==> src/rtl/xalu_acc.sv <==
// Nibble-serial ALU with accumulator: one 4-bit slice of acc is rewritten per cycle.
// Optional subtract support is compiled in with `define XALU_SUB_EN.
module xalu_acc #(
  parameter int W = 8
) (
  input  logic         clk,
  input  logic         rst_n,
  input  logic         ena,
  input  logic         start,
  input  logic [2:0]   func,
  input  logic [W-1:0] op_b,
  input  logic         com,
  input  logic         ci_right,
  input  logic         ci_left,
  input  logic         sub,
  output logic [W-1:0] acc,
  output logic         busy,
  output logic         done,
  output logic         co_left,
  output logic         co_right,
  output logic         zero,
  output logic         neg_zero,
  output logic         equ
);

  localparam int N  = W / 4;
  localparam int KW = (N > 1) ? $clog2(N) : 1;

  typedef enum logic {
    IDLE,
    RUN
  } state_t;

  typedef enum logic [2:0] {
    F_ADD   = 3'd0,
    F_AND   = 3'd1,
    F_OR    = 3'd2,
    F_XOR   = 3'd3,
    F_PASSA = 3'd4,
    F_PASSB = 3'd5,
    F_SHR   = 3'd6,
    F_SHL   = 3'd7
  } func_t;

  state_t        state_q, state_d;
  logic [KW-1:0] k_q, k_d;
  logic          c_q, c_d;
  logic [W-1:0]  acc_q, acc_d;
  func_t         func_q, func_d;
  logic [W-1:0]  b_q, b_d;
  logic          com_q, com_d;
  logic          cil_q, cil_d;
  logic          cir_q, cir_d;
  logic          done_q, done_d;
  logic          co_left_q, co_left_d;
  logic          co_right_q, co_right_d;
  logic          equ_q, equ_d;

`ifdef XALU_SUB_EN
  logic          sub_q, sub_d;
`else
  logic          sub_unused;
  assign sub_unused = sub;
`endif

  logic [3:0]    a_s, b_s, b_e, res, res_w;
  logic          hi_bit, c_next, last_slice;
  logic [4:0]    sum;
  logic [W:0]    ext;

  always_comb begin
    state_d    = state_q;
    k_d        = k_q;
    c_d        = c_q;
    acc_d      = acc_q;
    func_d     = func_q;
    b_d        = b_q;
    com_d      = com_q;
    cil_d      = cil_q;
    cir_d      = cir_q;
    done_d     = done_q;
    co_left_d  = co_left_q;
    co_right_d = co_right_q;
    equ_d      = equ_q;
`ifdef XALU_SUB_EN
    sub_d      = sub_q;
`endif

    // Current slice of A and B; hi_bit is the bit just above the slice, which
    // is still original A (or the left fill bit above the top slice).
    ext    = {cil_q, acc_q};
    a_s    = '0;
    b_s    = '0;
    hi_bit = cil_q;
    for (int unsigned i = 0; i < N; i++) begin
      if (k_q == KW'(i)) begin
        a_s    = acc_q[4*i +: 4];
        b_s    = b_q[4*i +: 4];
        hi_bit = ext[4*i+4];
      end
    end
    last_slice = (k_q == KW'(N-1));

`ifdef XALU_SUB_EN
    b_e = sub_q ? ~b_s : b_s;
`else
    b_e = b_s;
`endif

    sum    = '0;
    res    = '0;
    c_next = c_q;
    case (func_q)
      F_ADD: begin
        sum    = {1'b0, a_s} + {1'b0, b_e} + {4'b0000, c_q};
        res    = sum[3:0];
        c_next = sum[4];
      end
      F_AND:   res = a_s & b_s;
      F_OR:    res = a_s | b_s;
      F_XOR:   res = a_s ^ b_s;
      F_PASSA: res = a_s;
      F_PASSB: res = b_s;
      F_SHR: begin
        res = {hi_bit, a_s[3:1]};
        if (k_q == '0) c_next = a_s[0];
      end
      // c carries the overwritten top bit of the previous slice into this one
      F_SHL: begin
        res    = {a_s[2:0], c_q};
        c_next = a_s[3];
      end
      default: res = a_s;
    endcase
    res_w = res ^ {4{com_q}};

    if (ena) begin
      done_d = 1'b0;
      case (state_q)
        IDLE: begin
          if (start) begin
            func_d  = func_t'(func);
            b_d     = op_b;
            com_d   = com;
            cil_d   = ci_left;
            cir_d   = ci_right;
            c_d     = ci_right;
`ifdef XALU_SUB_EN
            sub_d   = sub && (func_t'(func) == F_ADD);
            if (sub_d) c_d = 1'b1;
`endif
            equ_d   = (acc_q == op_b);
            k_d     = '0;
            state_d = RUN;
          end
        end
        RUN: begin
          for (int unsigned i = 0; i < N; i++) begin
            if (k_q == KW'(i)) acc_d[4*i +: 4] = res_w;
          end
          c_d = c_next;
          k_d = k_q + KW'(1);
          if (last_slice) begin
            k_d        = '0;
            state_d    = IDLE;
            done_d     = 1'b1;
            co_left_d  = ((func_q == F_ADD) || (func_q == F_SHL)) ? c_next : 1'b0;
            co_right_d = (func_q == F_SHR) ? c_next : 1'b0;
          end
        end
        default: state_d = IDLE;
      endcase
    end
  end

  always_ff @(posedge clk) begin
    if (!rst_n) begin
      state_q    <= IDLE;
      k_q        <= '0;
      c_q        <= 1'b0;
      acc_q      <= '0;
      func_q     <= F_ADD;
      b_q        <= '0;
      com_q      <= 1'b0;
      cil_q      <= 1'b0;
      cir_q      <= 1'b0;
      done_q     <= 1'b0;
      co_left_q  <= 1'b0;
      co_right_q <= 1'b0;
      equ_q      <= 1'b0;
`ifdef XALU_SUB_EN
      sub_q      <= 1'b0;
`endif
    end else begin
      state_q    <= state_d;
      k_q        <= k_d;
      c_q        <= c_d;
      acc_q      <= acc_d;
      func_q     <= func_d;
      b_q        <= b_d;
      com_q      <= com_d;
      cil_q      <= cil_d;
      cir_q      <= cir_d;
      done_q     <= done_d;
      co_left_q  <= co_left_d;
      co_right_q <= co_right_d;
      equ_q      <= equ_d;
`ifdef XALU_SUB_EN
      sub_q      <= sub_d;
`endif
    end
  end

  assign acc      = acc_q;
  assign busy     = (state_q == RUN);
  assign done     = done_q;
  assign co_left  = co_left_q;
  assign co_right = co_right_q;
  assign equ      = equ_q;
  assign zero     = (acc_q == '0);
  assign neg_zero = (acc_q == '1);

endmodule

==> config.mk <==
export PLATFORM = asap7
export DESIGN_NAME = xalu_acc
export DESIGN_NICKNAME = d
export VERILOG_FILES = /design/src/rtl/xalu_acc.sv
export SDC_FILE = /design/constraint.sdc
export NUM_CORES = 1
export LEC_CHECK = 0
export BUFFER_PORTS_ARGS = -buffer_cell BUFx2_ASAP7_75t_R
export CORE_UTILIZATION = 55
export CORNER = TC
export CTS_CLUSTER_DIAMETER = 8
export DETAILED_ROUTE_END_ITERATION = 6
export MAX_ROUTING_LAYER = M5
export PLACE_DENSITY_LB_ADDON = 0.2
export SYNTH_ARGS = -nofsm -noshare
export SYNTH_HDL_FRONTEND = slang
export SYNTH_SLANG_ARGS = --single-unit
==> constraint.sdc <==
# times in ps, capacitances in fF
create_clock -name clk -period 710 [get_ports clk]
set_input_delay 106.5 -clock clk [delete_from_list [all_inputs] [get_ports clk]]
set_output_delay 106.5 -clock clk [all_outputs]
set_load 1 [all_outputs]
==> asap7_excerpts/config.mk <==
# From asap7/config.mk (excerpt)
# A value set with ?= is a default, which the design's own settings replace.
export DONT_USE_CELLS          = *x1p*_ASAP7* *xp*_ASAP7*
export DONT_USE_CELLS          += SDF* ICG*
export IO_PLACER_H             ?= M4
export IO_PLACER_V             ?= M5
export MIN_ROUTING_LAYER       ?= M2
export MIN_CLK_ROUTING_LAYER   ?= M4
export MAX_ROUTING_LAYER       ?= M7
==> asap7_excerpts/tech.lef <==
# From asap7/lef/asap7_tech_1x_201209.lef (excerpt)
LAYER M1
  TYPE ROUTING ;
  DIRECTION VERTICAL ;
  PITCH 0.036 ;
  WIDTH 0.018 ;
END M1
LAYER M2
  TYPE ROUTING ;
  DIRECTION HORIZONTAL ;
  WIDTH 0.018 ;
  PITCH 0.045 0.036 ;
END M2
LAYER M3
  TYPE ROUTING ;
  DIRECTION VERTICAL ;
  PITCH 0.036 ;
  WIDTH 0.018 ;
END M3
LAYER M4
  TYPE ROUTING ;
  DIRECTION HORIZONTAL ;
  PITCH 0.048 ;
  WIDTH 0.024 ;
END M4
LAYER M5
  TYPE ROUTING ;
  DIRECTION VERTICAL ;
  PITCH 0.048 ;
  WIDTH 0.024 ;
END M5
LAYER M6
  TYPE ROUTING ;
  DIRECTION HORIZONTAL ;
  PITCH 0.064 ;
  WIDTH 0.032 ;
END M6
LAYER M7
  TYPE ROUTING ;
  DIRECTION VERTICAL ;
  PITCH 0.064 ;
  WIDTH 0.032 ;
  TYPE ROUTING ;
  DIRECTION VERTICAL ;
END M7
# From asap7/lef/asap7sc7p5t_28_R_1x_220121a.lef (excerpt)
SITE asap7sc7p5t
  CLASS CORE ;
  SIZE 0.054 BY 0.270 ;
END asap7sc7p5t
==> asap7_excerpts/setRC.tcl <==
# From asap7/setRC.tcl (excerpt)
# Resistance in kohm and capacitance in fF, per um of wire. Final timing uses extracted values instead.
set_layer_rc -layer M2 -resistance 4.62311E-02 -capacitance 1.84542E-01
set_layer_rc -layer M3 -resistance 3.63251E-02 -capacitance 1.53955E-01
set_layer_rc -layer M4 -resistance 2.03083E-02 -capacitance 1.89434E-01
set_layer_rc -layer M5 -resistance 1.93005E-02 -capacitance 1.71593E-01
set_layer_rc -layer M6 -resistance 1.18619E-02 -capacitance 1.76146E-01
set_layer_rc -layer M7 -resistance 1.25311E-02 -capacitance 1.47030E-01
set_wire_rc -signal -resistance 3.23151E-02 -capacitance 1.73323E-01
set_wire_rc -clock -resistance 5.13971E-02 -capacitance 1.44549E-01
==> asap7_excerpts/cells.lib <==
/* An excerpt, not the whole library; the values are those that the flow read. It holds, for a
   selection of cell families, the type with the most instances after synthesis of the first run.
   Some cells of the worst setup path after synthesis of the first run are included. Delay tables
   are given for some arcs of that path, cut to the rows and columns near its slews and loads. Of an
   arc's conditions, only those that set its delay on the path are kept. Further tables are
   examples, with their first few index points only. Units and nominal conditions, the same in each
   file, are given once. Other cells, attributes and tables are omitted. */
/* asap7/lib/NLDM/asap7sc7p5t_AO_RVT_TT_nldm_211120.lib.gz */
library (asap7sc7p5t_AO_RVT_TT_nldm_211120) {
  delay_model : table_lookup;
  capacitive_load_unit (1,ff);
  leakage_power_unit : "1pW";
  time_unit : "1ps";
  voltage_unit : "1V";
  input_threshold_pct_fall : 50;
  input_threshold_pct_rise : 50;
  nom_temperature : 25;
  nom_voltage : 0.7;
  output_threshold_pct_fall : 50;
  output_threshold_pct_rise : 50;
  slew_lower_threshold_pct_fall : 10;
  slew_lower_threshold_pct_rise : 10;
  slew_upper_threshold_pct_fall : 90;
  slew_upper_threshold_pct_rise : 90;
  operating_conditions (PVT_0P7V_25C) {
    process : 1;
    temperature : 25;
    voltage : 0.7;
  }
  lu_table_template (delay_template_7x7_x1) {
    variable_1 : input_net_transition;
    variable_2 : total_output_net_capacitance;
  }
  cell (AO21x1_ASAP7_75t_R) {
    area : 0.08748;
    pin (Y) {
      direction : output;
      function : "(A1 * A2) + (B)";
      max_capacitance : 46.08;
      timing () {
        related_pin : "B";
        timing_sense : positive_unate;
        timing_type : combinational;
        when : "(!A1 * A2)";
        cell_fall (delay_template_7x7_x1) {
          index_1 ("10, 20");
          index_2 ("1.44, 2.88");
          values ( \
            "25.1099, 30.3734", \
            "27.6486, 32.9208" \
          );
        }
      }
    }
    pin (A1) {
      direction : input;
      capacitance : 0.556025;
    }
    pin (A2) {
      direction : input;
      capacitance : 0.57002;
    }
    pin (B) {
      direction : input;
      capacitance : 0.570737;
    }
  }
}
/* asap7/lib/NLDM/asap7sc7p5t_INVBUF_RVT_TT_nldm_220122.lib.gz */
library (asap7sc7p5t_INVBUF_RVT_TT_nldm_211120) {
  lu_table_template (delay_template_7x7_x1) {
    variable_1 : input_net_transition;
    variable_2 : total_output_net_capacitance;
  }
  cell (BUFx3_ASAP7_75t_R) {
    area : 0.08748;
    pin (Y) {
      direction : output;
      function : "A";
      max_capacitance : 92.16;
      timing () {
        related_pin : "A";
        timing_sense : positive_unate;
        timing_type : combinational;
        cell_rise (delay_template_7x7_x1) {
          index_1 ("5, 10");
          index_2 ("1.44, 2.88, 5.76");
          values ( \
            "15.3359, 17.743, 21.9643", \
            "17.108, 19.5031, 23.7218" \
          );
        }
      }
    }
    pin (A) {
      direction : input;
      capacitance : 0.62959;
    }
  }
  cell (INVx1_ASAP7_75t_R) {
    area : 0.04374;
    leakage_power () {
      value : 51.1588;
    }
    pin (Y) {
      direction : output;
      function : "!A";
      max_capacitance : 46.08;
      timing () {
        related_pin : "A";
        timing_sense : negative_unate;
        timing_type : combinational;
        cell_rise (delay_template_7x7_x1) {
          index_1 ("10, 20, 40");
          index_2 ("1.44, 2.88");
          values ( \
            "11.6159, 17.3129", \
            "15.2686, 21.1646", \
            "20.6986, 28.2361" \
          );
        }
      }
    }
    pin (A) {
      direction : input;
      capacitance : 0.619928;
    }
  }
}
/* asap7/lib/NLDM/asap7sc7p5t_OA_RVT_TT_nldm_211120.lib.gz */
library (asap7sc7p5t_OA_RVT_TT_nldm_211120) {
  lu_table_template (delay_template_7x7_x1) {
    variable_1 : input_net_transition;
    variable_2 : total_output_net_capacitance;
  }
  power_lut_template (power_template_7x7_x1) {
    variable_1 : input_transition_time;
    variable_2 : total_output_net_capacitance;
  }
  cell (OA211x2_ASAP7_75t_R) {
    area : 0.11664;
    leakage_power () {
      value : 158.446;
    }
    pin (Y) {
      direction : output;
      function : "(A1 * B * C) + (A2 * B * C)";
      max_capacitance : 92.16;
      timing () {
        related_pin : "B";
        timing_sense : positive_unate;
        timing_type : combinational;
        when : "(A1 * A2 * C)";
        cell_fall (delay_template_7x7_x1) {
          index_1 ("5, 10");
          index_2 ("1.44, 2.88, 5.76");
          values ( \
            "35.09, 39.0991, 45.5272", \
            "36.8354, 40.8781, 47.2683" \
          );
        }
      }
      internal_power () {
        related_pin : "C";
        when : "(!A1 * A2 * B)";
        rise_power (power_template_7x7_x1) {
          index_1 ("5, 10");
          index_2 ("1.44, 2.88");
          values ( \
            "0.182451, 0.188444", \
            "0.18054, 0.186668" \
          );
        }
      }
    }
    pin (A1) {
      direction : input;
      capacitance : 0.488092;
    }
    pin (A2) {
      direction : input;
      capacitance : 0.516908;
    }
    pin (B) {
      direction : input;
      capacitance : 0.393812;
    }
    pin (C) {
      direction : input;
      capacitance : 0.404454;
    }
  }
}
/* asap7/lib/NLDM/asap7sc7p5t_SEQ_RVT_TT_nldm_220123.lib */
library (asap7sc7p5t_SEQ_RVT_TT_nldm_220123) {
  power_lut_template (passive_power_template_7x1) {
    variable_1 : input_transition_time;
  }
  cell (DFFHQNx1_ASAP7_75t_R) {
    area : 0.2916;
    leakage_power () {
      value : 229.737;
    }
    pin (QN) {
      direction : output;
      function : "IQN";
      max_capacitance : 46.08;
    }
    pin (CLK) {
      direction : input;
      capacitance : 0.474736;
      internal_power () {
        when : "(!D * !QN)";
        fall_power (passive_power_template_7x1) {
          index_1 ("5, 10, 20");
          values ( \
            "0.573837, 0.570405, 0.564506" \
          );
        }
      }
    }
    pin (D) {
      direction : input;
      capacitance : 0.558822;
    }
    ff (IQN,IQNN) {
      clocked_on : "CLK";
      next_state : "!D";
    }
  }
}
/* asap7/lib/NLDM/asap7sc7p5t_SIMPLE_RVT_TT_nldm_211120.lib.gz */
library (asap7sc7p5t_SIMPLE_RVT_TT_nldm_211120) {
  lu_table_template (delay_template_7x7_x1) {
    variable_1 : input_net_transition;
    variable_2 : total_output_net_capacitance;
  }
  cell (FAx1_ASAP7_75t_R) {
    area : 0.20412;
    pin (CON) {
      direction : output;
      function : "(!A * !B) + (!A * !CI) + (!B * !CI)";
      max_capacitance : 46.08;
      timing () {
        related_pin : "CI";
        timing_sense : negative_unate;
        timing_type : combinational;
        when : "(A * !B)";
        cell_fall (delay_template_7x7_x1) {
          index_1 ("10, 20, 40");
          index_2 ("0.72, 1.44, 2.88");
          values ( \
            "15.781, 20.0678, 28.4641", \
            "18.8853, 23.1991, 31.6901", \
            "24.4416, 29.6789, 38.1638" \
          );
        }
      }
    }
    pin (SN) {
      direction : output;
      function : "(A * B * !CI) + (A * !B * CI) + (!A * B * CI) + (!A * !B * !CI)";
      max_capacitance : 46.08;
    }
    pin (A) {
      direction : input;
      capacitance : 1.82696;
    }
    pin (B) {
      direction : input;
      capacitance : 1.99671;
    }
    pin (CI) {
      direction : input;
      capacitance : 1.49446;
    }
  }
  cell (NAND2x1_ASAP7_75t_R) {
    area : 0.08748;
    pin (Y) {
      direction : output;
      function : "(!A) + (!B)";
      max_capacitance : 46.08;
      timing () {
        related_pin : "A";
        timing_sense : negative_unate;
        timing_type : combinational;
        cell_rise (delay_template_7x7_x1) {
          index_1 ("10, 20");
          index_2 ("0.72, 1.44");
          values ( \
            "12.0925, 15.154", \
            "15.7507, 18.7545" \
          );
        }
      }
    }
    pin (A) {
      direction : input;
      capacitance : 0.990183;
    }
    pin (B) {
      direction : input;
      capacitance : 0.990331;
    }
  }
}
==> Use of the excerpt's cells after synthesis of the first run <==
{ "synth_cell_usage": {"columns": ["cell", "n", "area_um2"], "rows": [
  ["INVx1", 33, 1.443],
  ["DFFHQNx1", 28, 8.165],
  ["OA211x2", 23, 2.683],
  ["NAND2x1", 21, 1.837],
  ["AO21x1", 5, 0.437],
  ["BUFx3", 4, 0.350],
  ["FAx1", 3, 0.612],
  ["types not in the excerpt (24)", 125, 13.559],
  ["total", 242, 29.087]
]} }

==> Cell delays on the worst setup path before layout of the first run <==
Ideal clock, no wire load.
{ "synth_launch": {"path_type": "register to register", "launch_clock_arrival_ps": 0.0} }
{ "synth_path_arcs": {"columns": ["cell", "arc", "edges", "input_transition_ps", "load_cap_fF", "cell_delay_ps"], "rows": [
  ["DFFHQNx1", "CLK->QN", "rise->fall", 0.0, 3.68, 60.7],
  ["BUFx6f", "A->Y", "fall->fall", 40.0, 7.16, 30.6],
  ["NAND2x1", "A->Y", "fall->rise", 13.8, 0.57, 12.9],
  ["OA21x2", "B->Y", "rise->rise", 14.7, 0.63, 22.0],
  ["BUFx3", "A->Y", "rise->rise", 8.8, 2.86, 19.1],
  ["FAx1", "CI->CON", "rise->fall", 12.8, 0.62, 16.1],
  ["INVx1", "A->Y", "fall->rise", 24.8, 1.49, 16.8],
  ["FAx1", "CI->CON", "rise->fall", 19.6, 2.11, 27.0],
  ["FAx1", "CI->CON", "fall->rise", 39.4, 1.61, 36.7],
  ["FAx1", "CON->SN", "rise->fall", 52.2, 0.54, 18.6],
  ["AO222x2", "C2->Y", "fall->fall", 30.5, 0.57, 45.3],
  ["AO21x1", "B->Y", "fall->fall", 12.6, 2.11, 28.2],
  ["OR3x1", "B->Y", "fall->fall", 18.8, 0.39, 29.0],
  ["OA211x2", "B->Y", "fall->fall", 9.7, 0.56, 34.3]
]} }
{ "synth_path_end": {"t_arrival_ps": 397.2, "required_time_ps": 703.2, "setup_slack_ps": 306.0} }

==> impl_metrics.sql, run 1 <==
INSERT INTO impl_metrics (metric_group, metric, value, unit) VALUES
('grt', 'first_global_vias', '2156', ''),
('setup_path', 'worst_path_max_delay_cell', 'DFFHQNx1', ''),
('cts', 'numClockSinks', '28', ''),
('synthesis', 'synthesis.area', '29.09', 'sq um'),
('timing', 'setup-tns-final', '0', 'ps'),
('setup_path', 'crit_path_end', 'acc[2]', ''),
('cts', 'ctsLongestPathBuffers', '2', ''),
('placement', 'routabilityCongestion', '0.5686', ''),
('min_path', 'worstHoldPathType', 'reg -> reg', ''),
('cts', 'cts_buffers', '3', ''),
('setup_path', 'critical_path_launch_point', 'k_q', ''),
('timing', 'tightestPinTransition', '190.3', 'ps'),
('die', 'die_area', '85.97', 'sq um'),
('die', 'fp-row-count', '26', ''),
('timing', 'timing.max_slew.rel_slack', '40.54', '%'),
('setup_path', 'path_cells', 'NAND2x1, OA21x2, FAx1, INVx1, FAx1, FAx1, AO222x2, AO21x1, OR3x1, OA211x2', ''),
('synthesis', 'synth_area_leader_cell', 'DFFHQNx1', ''),
('setup_path', 'reg2reg_slack', '215', 'ps'),
('cts', 'postCtsSetupBuffers', '0', ''),
('timing', 'setup_viol_count_final', '0', ''),
('power', 'fin_total_pwr', '106.7', 'uW'),
('grt', 'wire_length_of_the_first_global_routing_pass', '963', 'um'),
('setup_path', 'worstReg2RegStart', 'k_q', ''),
('drt', 'num_vias', '2278', ''),
('synthesis', 'synth_cell_types', '31', ''),
('die', 'die_w', '9.272', 'um'),
('timing', 'worst_clock_skew', '5.352', 'ps'),
('timing', 'final.hold.worst_slack', '65.66', 'ps'),
('drt', 'dr.first_iter.drc_count', '46', ''),
('synthesis', 'synth_fp_nets', '264', ''),
('cts', 'clock_insertion_delay_at_the_later_pin_of_the_skew_report', '55', 'ps'),
('drt', 'postRouteAntennaNets', '0', ''),
('job', 'drv_cap', '0', ''),
('timing', 'final_period_minus_worst_setup_slack', '494.6', 'ps'),
('drt', 'post_detailed_routing_wire_length', '586', 'um'),
('placement', 'io_buffer_count', '32', ''),
('synthesis', 'synth-seq-area-share', '28.07', '%'),
('drt', 'vias_per_cell', '7.209', ''),
('grt', 'gr-total-overflow', '0', ''),
('timing', 'grt_setup_unrepaired', 'false', ''),
('synthesis', 'yosys_register_bits', '28', ''),
('die', 'design.core.area', '50.80', 'sq um'),
('timing', 'final_max_slew_viol_count', '0', ''),
('setup_path', 'r2r-end', 'acc[2]', ''),
('cells_and_area', 'final_antenna_diode_count', '0', ''),
('die', 'design.portCount', '34', ''),
('setup_path', 'startpoint_to_endpoint_class_of_the_critical_path', 'reg -> reg', ''),
('setup_path', 'critical_path.startpoint_type', 'flop', ''),
('cts', 'cts_tree', 'built', ''),
('setup_path', 'reg2regPathDepth', '10', ''),
('setup_path', 'timing.critical_path.arrival', '552', 'ps'),
('cells_and_area', 'layout-area-overhead-vs-synth', '9.925', '%'),
('outcome', 'run_status', 'finished clean', ''),
('synthesis', 'post_synth_top_area_share', '28.07', '%'),
('die', 'initial_core_utilization', '57.26', '%'),
('synthesis', 'syn_area_per_cell', '0.1202', 'sq um'),
('setup_path', 'critPathCaptureType', 'flop', ''),
('synthesis', 'postSynthCellCount', '242', ''),
('setup_path', 'path_delay_family', 'compound AO/OA/AOI/OAI gates', ''),
('cts', 'ctsHoldBuffers', '0', ''),
('setup_path', 'path_max_fanout', '22', ''),
('grt', 'global_route_usage_over_all_layers', '11.19', '%'),
('synthesis', 'yosysWarningCount', '1', ''),
('drt', 'firstDrtPassIters', '4', ''),
('setup_path', 'crit_buf_inv', '1', ''),
('cts', 'clock-root-buffer', 'BUFx2', ''),
('timing', 'timing_hold_violations_final', '0', ''),
('setup_path', 'max_stage_delay', '128', 'ps'),
('cells_and_area', 'finish.net_count', '287', ''),
('grt', 'maximum_number_of_pins_on_one_net_before_global_route_repair', '27', ''),
('cells_and_area', 'drive_above_1_share', '43.18', '%');
## power breakdown
group,internal (uW),switching [uW],leakage [uW]
clock,6.96,14.8,0.000341
sequential,49.2,3.28,0.00623
combinational,16.4,16.0,0.0222
## through the flow
stage / setup slack, ps / instance area, sq um / utilization [%] / cells
floorplan: 306.0 / 29.09 / - / 242
global placement: 229.0 / 31.64 / 62.28 / 312
detailed placement: 224.9 / 31.64 / 62.28 / 312
CTS: 219.3 / 31.97 / 62.94 / 316
global route: 201.5 / 31.97 / 62.94 / 316
finish: 215.4 / 31.97 / 62.94 / 316
## synthesized netlist by cell type
master     n
AO22x1     3
MAJx2      2
NAND2x1   21
AND5x1     3
AND4x1     4
AO221x1    5
INVx2      3
OAI21x1    1
OR3x1      8
BUFx3      4
FAx1       3
NOR2x1     7
OA21x2    16
OR2x2      9
AO21x1     5
AO32x1     8
BUFx2      7
BUFx6f     3
OR5x1      1
AO222x2    2
DFFHQNx1  28
AOI21x1    3
AND2x2    11
XNOR2x2    3
XOR2x2     9
INVx1     33
OR4x1      1
NAND3x1    3
AOI211x1   1
OA211x2   23
AND3x1    12
## registers in the layout, indices dropped and copies added, names as in the netlist
signal / cells
acc: 8
co_left: 1
func_q: 3
equ: 1
c_q: 1
k_q: 1
co_right: 1
b_q: 8
cil_q: 1
com_q: 1
busy: 1
done: 1
## how the worst min path moves through the flow
stage	startpoint	end	cells after the start
floorplan	co_left	co_left	2
global placement	co_left	co_left	2
detailed placement	co_right	co_right	2
CTS	co_right	co_right	2
global route	co_left	co_left	2
finish	co_right	co_right	2
## cell type report
| cell class | instances | area [sq um] |
|---|---|---|
| Clock buffer | 4 | 0.3353 |
| Fill cell | 339 | 18.82 |
| Inverter | 36 | 1.618 |
| Multi-Input combinational cell | 164 | 18.01 |
| Sequential cell | 28 | 8.165 |
| Tap cell | 52 | 1.516 |
| Timing Repair Buffer | 32 | 2.333 |
## worst min-delay path, stage by stage (launching register included)
cell and delay, ps:
DFFHQNx1 56, INVx1 10, AO22x1 22
## routing by layer
layer  part of all wire, %  track usage [%]  wire length [um]
M5                     3.6            2.416                21
M2                      40            20.26               234
M4                     8.4            1.889                49
M3                      48            17.05               280
M7                       0                -                 0
M6                       0                -                 0
## layout by cell type, fill, tap and decap left out, drive strengths merged
cell     n
BUF     36
INV     36
DFFHQN  28
OA211   23
NAND2   21
OA21    16
AND3    12
AND2    11
XOR2     9
OR2      9
OR3      8
AO32     8
NOR2     7
AO221    5
AO21     5
AND4     4
AOI21    3
AND5     3
NAND3    3
AO22     3
XNOR2    3
FA       3
AO222    2
MAJ      2
OR4      1
OR5      1
AOI211   1
OAI21    1
## logic make-up (layout without fill, tap and decap cells)
logic type | count (synthesis) | count (layout) | share of synthesized area [%]
adders and majority gates | 5 | 5 | 3.008
DFF | 28 | 28 | 28.07
and+or+nand+nor | 80 | 80 | 25.46
xor gates and xnor gates | 12 | 12 | 6.617
AOI/OAI and AO/OA | 67 | 67 | 26.82
buffers and inverters | 50 | 72 | 10.03
(Power assumes the default switching activity.)
==> run 2: changes to the inputs <==
clock period = 487 ps   (was 710 ps; I/O delays follow)
==> impl_metrics.sql, run 2 (synthesis results as in run 1) <==
INSERT INTO impl_metrics (metric_group, metric, value, unit) VALUES
('cells_and_area', 'final.fill_count', '308', ''),
('timing', 'tightestPinTransition', '165.3', 'ps'),
('drt', 'post_detailed_routing_wire_length', '598', 'um'),
('timing', 'grt_setup_unrepaired', 'false', ''),
('power', 'static-leakage-power', '0.02906', 'uW'),
('cells_and_area', 'finish.net_count', '289', ''),
('power', 'switching_power', '50.36', 'uW'),
('timing', 'fmax_achieved', '2.336', 'GHz'),
('power', 'seq_power_share', '49.5', '%'),
('drt', 'postRouteAntennaNets', '0', ''),
('grt', 'maximum_number_of_pins_on_one_net_before_global_route_repair', '27', ''),
('cells_and_area', 'final_antenna_diode_count', '0', ''),
('drt', 'num_vias', '2294', ''),
('cts', 'ctsLongestPathBuffers', '2', ''),
('grt', 'first_global_vias', '2062', ''),
('timing', 'worst_clock_skew', '5.170', 'ps'),
('timing', 'final_period_minus_worst_setup_slack', '428.1', 'ps'),
('power', 'power_switching_share', '32.78', '%'),
('cts', 'postCtsResizedCells', '0', ''),
('cells_and_area', 'fin_util', '63.20', '%'),
('min_path', 'worstHoldPathType', 'in -> reg', ''),
('drt', 'dr.first_iter.drc_count', '48', ''),
('timing', 'period_share', '87.91', '%'),
('timing', 'setup_viol_count_final', '0', ''),
('placement', 'routabilityCongestion', '0.5813', ''),
('timing', 'timing_hold_violations_final', '0', ''),
('drt', 'vias_per_cell', '7.214', ''),
('grt', 'wire_length_of_the_first_global_routing_pass', '947', 'um'),
('grt', 'global_route_usage_over_all_layers', '10.95', '%'),
('drt', 'drcViolationCount', '0', ''),
('cells_and_area', 'most_common_cell_after_layout_fill_and_taps_aside', 'BUFx2', ''),
('die', 'die_h', '9.272', 'um'),
('cts', 'numClockSinks', '28', ''),
('die', 'die_w', '9.272', 'um'),
('drt', 'firstDrtPassIters', '4', ''),
('power', 'pwr-share-comb', '31.4', '%'),
('cts', 'cts_tree', 'built', ''),
('outcome', 'run_status', 'finished clean', ''),
('power', 'cell_internal_pwr', '103.2', 'uW'),
('die', 'design.portCount', '34', ''),
('timing', 'timing.max_slew.rel_slack', '48.34', '%'),
('cts', 'ctsHoldBuffers', '0', ''),
('die', 'die_area', '85.97', 'sq um'),
('cells_and_area', 'layout-area-overhead-vs-synth', '10.38', '%'),
('setup_path', 'timing.critical_path.arrival', '486', 'ps'),
('cts', 'h-tree-depth', '1', ''),
('placement', 'io_buffer_count', '32', ''),
('cts', 'clock_insertion_delay_at_the_later_pin_of_the_skew_report', '54', 'ps'),
('setup_path', 'critical_path_required', '545', 'ps'),
('cts', 'postCtsSetupBuffers', '0', ''),
('cells_and_area', 'drive_above_1_share', '43.61', '%'),
('die', 'initial_core_utilization', '57.26', '%'),
('setup_path', 'startpoint_to_endpoint_class_of_the_critical_path', 'reg -> reg', ''),
('cts', 'cts_buffers', '3', ''),
('grt', 'gr-total-overflow', '0', ''),
('die', 'fp-row-count', '26', ''),
('timing', 'final_max_slew_viol_count', '0', ''),
('drt', 'drt-wirelength-per-cell', '1.881', 'um'),
('setup_path', 'path_max_fanout', '9', ''),
('power', 'part_of_the_power_in_the_clock_network', '19.1', '%'),
('timing', 'setup-tns-final', '0', 'ps'),
('die', 'design.core.area', '50.80', 'sq um'),
('placement', 'place_hpwl', '452.7', 'um'),
('setup_path', 'critPathCaptureType', 'flop', ''),
('power', 'pwr_cell_area', '4785', 'nW/um^2'),
('cells_and_area', 'final_cell_mix', 'BUFx2, INVx1, DFFHQNx1', ''),
('setup_path', 'critical_path.startpoint_type', 'flop', ''),
('power', 'ir_worst_vdd', '1.357', 'mV'),
('cts', 'clock-root-buffer', 'BUFx2', ''),
('job', 'drv_cap', '0', ''),
('cts', 'worst_setup_hold_path_clk_slew', '51', 'ps');
==> run 2: cell count changes in the layout (fill, tap and decap cells not counted), sizes merged <==
cell,previous run,this run
BUF,36,37
INV,36,37
==> run 2: metal layers <==
metal / part of all wire [%] / wire length (um) / global-route usage, %
M2: 40 / 241 / 20.69
M7: 0 / 0 / -
M6: 0 / 0 / -
M5: 3.8 / 23 / 2.515
M4: 8.4 / 50 / 1.369
M3: 47 / 283 / 16.21
==> run 2: worst paths after layout <==
check	endpoint	depth (start not counted)	slack (ps)	from
worst max-delay path	acc[2]	10	59	k_q
worst min-delay path	cil_q	2	42	ci_left
worst max register to register	acc[2]	10	59	k_q
worst min register to register	co_right	2	66	co_right
==> run 2: power groups by stage <==
stage	Combinational [uW]	Sequential, uW	Clock [uW]
2_1_floorplan	43.7	77.5	0
3_3_place_gp	47.4	79.1	0
3_5_place_dp	47.7	79.1	0
4_1_cts	47.8	76.0	29.2
5_1_grt	50.1	76.3	31.0
6_report	48.2	76.1	29.4
==> run 2: area by class of cell <==
cell class | instances | area, sq um | area share (%)
clock inverter | 1 | 0.07290 | 0.2271
clock buffer | 3 | 0.2187 | 0.6812
inverter | 36 | 1.618 | 5.041
tap | 52 | 1.516 | 4.723
sequential | 28 | 8.165 | 25.43
timing repair buffer | 34 | 2.508 | 7.811
multi-input combinational | 164 | 18.01 | 56.09
==> run 2: metrics by stage <==
step	instances	power (uW)	instance area [sq um]	hold slack, ps	setup slack, ps
after global routing	318	157.4	32.11	39.46	43.66
after detailed placement	314	126.9	31.81	66.11	62.50
after global placement	314	126.5	31.81	66.02	68.19
final	318	153.6	32.11	42.29	58.89
after CTS	318	153.1	32.11	42.81	59.36
after floorplan	242	121.1	29.09	67.91	83.02
==> run 2: critical path, stage by stage (launching register included) <==
cell	delay, ps
DFFHQNx1	90
NAND2x1	31
OA21x2	37
FAx1	23
INVx1	18
FAx1	30
FAx1	61
AO222x2	46
AO21x1	30
OR3x1	31
OA211x2	35
==> run 3: changes to the inputs <==
CELL_PAD_IN_SITES_DETAIL_PLACEMENT = 1   (was default)
CELL_PAD_IN_SITES_GLOBAL_PLACEMENT = 2   (was default)
CORE_UTILIZATION = 36   (was 55)
==> impl_metrics.sql, run 3 (synthesis results as in run 1) <==
INSERT INTO impl_metrics (metric_group, metric, value, unit) VALUES
('drt', 'dr.first_iter.drc_count', '46', ''),
('placement', 'preCtsSetupSlack', '61.43', 'ps'),
('timing', 'timing_hold_violations_final', '0', ''),
('outcome', 'run_status', 'finished clean', ''),
('cts', 'postCtsSetupBuffers', '0', ''),
('drt', 'postRouteAntennaNets', '0', ''),
('die', 'fp-row-count', '32', ''),
('grt', 'maximum_number_of_pins_on_one_net_before_global_route_repair', '27', ''),
('timing', 'worst_clock_skew', '5.842', 'ps'),
('cts', 'worst_setup_hold_path_clk_slew', '55', 'ps'),
('drt', 'post_detailed_routing_wire_length', '704', 'um'),
('die', 'initial_core_utilization', '37.78', '%'),
('timing', 'tightestPinTransition', '82.43', 'ps'),
('drt', 'vias_per_cell', '6.982', ''),
('timing', 'timing.max_slew.rel_slack', '74.24', '%'),
('cts', 'numClockSinks', '28', ''),
('drt', 'drcViolationCount', '0', ''),
('setup_path', 'critical_path_required', '546', 'ps'),
('cts', 'h-tree-depth', '1', ''),
('setup_path', 'timing.critical_path.arrival', '492', 'ps'),
('placement', 'io_buffer_count', '32', ''),
('timing', 'fmax_achieved', '2.309', 'GHz'),
('cells_and_area', 'final_cell_mix', 'BUFx2, INVx1, DFFHQNx1', ''),
('cts', 'ctsLongestPathBuffers', '2', ''),
('drt', 'm2_length', '311', 'um'),
('die', 'design.core.area', '76.98', 'sq um'),
('cts', 'postCtsResizedCells', '0', ''),
('cts', 'cts_tree', 'built', ''),
('placement', 'place_hpwl', '538.2', 'um'),
('placement', 'routabilityCongestion', '0.5911', ''),
('cts', 'cts_buffers', '3', ''),
('die', 'design.portCount', '34', ''),
('cells_and_area', 'drive_above_1_share', '43.82', '%'),
('grt', 'wire_length_of_the_first_global_routing_pass', '1.116', 'mm'),
('drt', 'firstDrtPassIters', '4', ''),
('drt', 'drt-wirelength-per-cell', '2.127', 'um'),
('drt', 'num_vias', '2311', ''),
('cts', 'clock-root-buffer', 'BUFx2', ''),
('cts', 'ctsHoldBuffers', '0', ''),
('cells_and_area', 'most_common_cell_after_layout_fill_and_taps_aside', 'BUFx2', ''),
('die', 'die_area', '120.7', 'sq um'),
('timing', 'grt_setup_unrepaired', 'false', ''),
('job', 'drv_cap', '0', ''),
('cts', 'clock_insertion_delay_at_the_later_pin_of_the_skew_report', '56', 'ps'),
('drt', 'm4_routed_wl', '41', 'um'),
('timing', 'period_share', '88.93', '%'),
('grt', 'gr-total-overflow', '0', ''),
('power', 'pwr_cell_area', '4799', 'nW/um^2'),
('cells_and_area', 'layout-area-overhead-vs-synth', '11.88', '%'),
('cells_and_area', 'final_antenna_diode_count', '0', ''),
('power', 'ir_worst_vdd', '1.137', 'mV'),
('die', 'die_w', '10.99', 'um'),
('die', 'die_h', '10.99', 'um'),
('setup_path', 'startpoint_to_endpoint_class_of_the_critical_path', 'reg -> reg', ''),
('cells_and_area', 'finish.net_count', '290', ''),
('grt', 'first_global_vias', '2181', ''),
('power', 'static-leakage-power', '0.02920', 'uW'),
('timing', 'final.hold.worst_slack', '40.07', 'ps'),
('timing', 'setup-tns-final', '0', 'ps'),
('min_path', 'worstHoldPathType', 'in -> reg', ''),
('timing', 'post-route-worst-setup-slack', '53.89', 'ps'),
('setup_path', 'critical_path.startpoint_type', 'flop', ''),
('power', 'fin_total_pwr', '156.2', 'uW'),
('timing', 'setup_viol_count_final', '0', ''),
('setup_path', 'path_max_fanout', '6', ''),
('drt', 'm3_wirelength', '329', 'um'),
('timing', 'final_max_slew_viol_count', '0', ''),
('timing', 'final_period_minus_worst_setup_slack', '433.1', 'ps'),
('setup_path', 'critPathCaptureType', 'flop', ''),
('cells_and_area', 'final.fill_count', '523', ''),
('grt', 'global_route_usage_over_all_layers', '9.317', '%');
run 3: critical path, cell delays in order (launching register included):
cell,delay [ps]
DFFHQNx1,86
NAND2x1,31
OA21x2,37
FAx1,24
INVx1,18
FAx1,31
FAx1,66
AO222x2,47
AO21x1,29
OR3x1,30
OA211x2,35
run 3: per-stage QoR:
step,instance area [sq um],util [%],cells
2_1_floorplan,29.09,-,242
3_3_place_gp,32.25,41.89,327
3_5_place_dp,32.25,41.89,327
4_1_cts,32.54,42.27,331
5_1_grt,32.54,42.27,331
6_report,32.54,42.27,331
run 3: power by group:
part           switching, uW  internal (uW)
clock network           23.7           7.41
registers               4.22           71.8
logic                   24.8           24.2
total                   52.7            103
run 3: layer usage:
layer	GRT usage, %	share of wire, %	up-vias
M6	-	0	0
M3	13.77	47	106
M5	1.920	3.0	0
M1	-	-	892
M2	17.80	44	1287
M4	1.255	5.8	26
M7	-	0	-
run 3: area by class of cell:
type | count | area (sq um) | area share, %
clock inverters | 1 | 0.07290 | 0.2240
flip-flops and latches | 28 | 8.165 | 25.09
well taps | 64 | 1.866 | 5.735
multi-input cells | 164 | 18.01 | 55.33
inverters | 36 | 1.618 | 4.973
clock buffers | 3 | 0.2187 | 0.6720
repair buffers | 35 | 2.595 | 7.975
run 3: path summary, 6_finish.rpt:
kind | from | end | slack [ps] | cells after the start
max | k_q | acc[2] | 54 | 10
min | ci_left | cil_q | 40 | 2
max reg2reg | k_q | acc[2] | 54 | 10
min reg2reg | co_right | co_right | 66 | 2
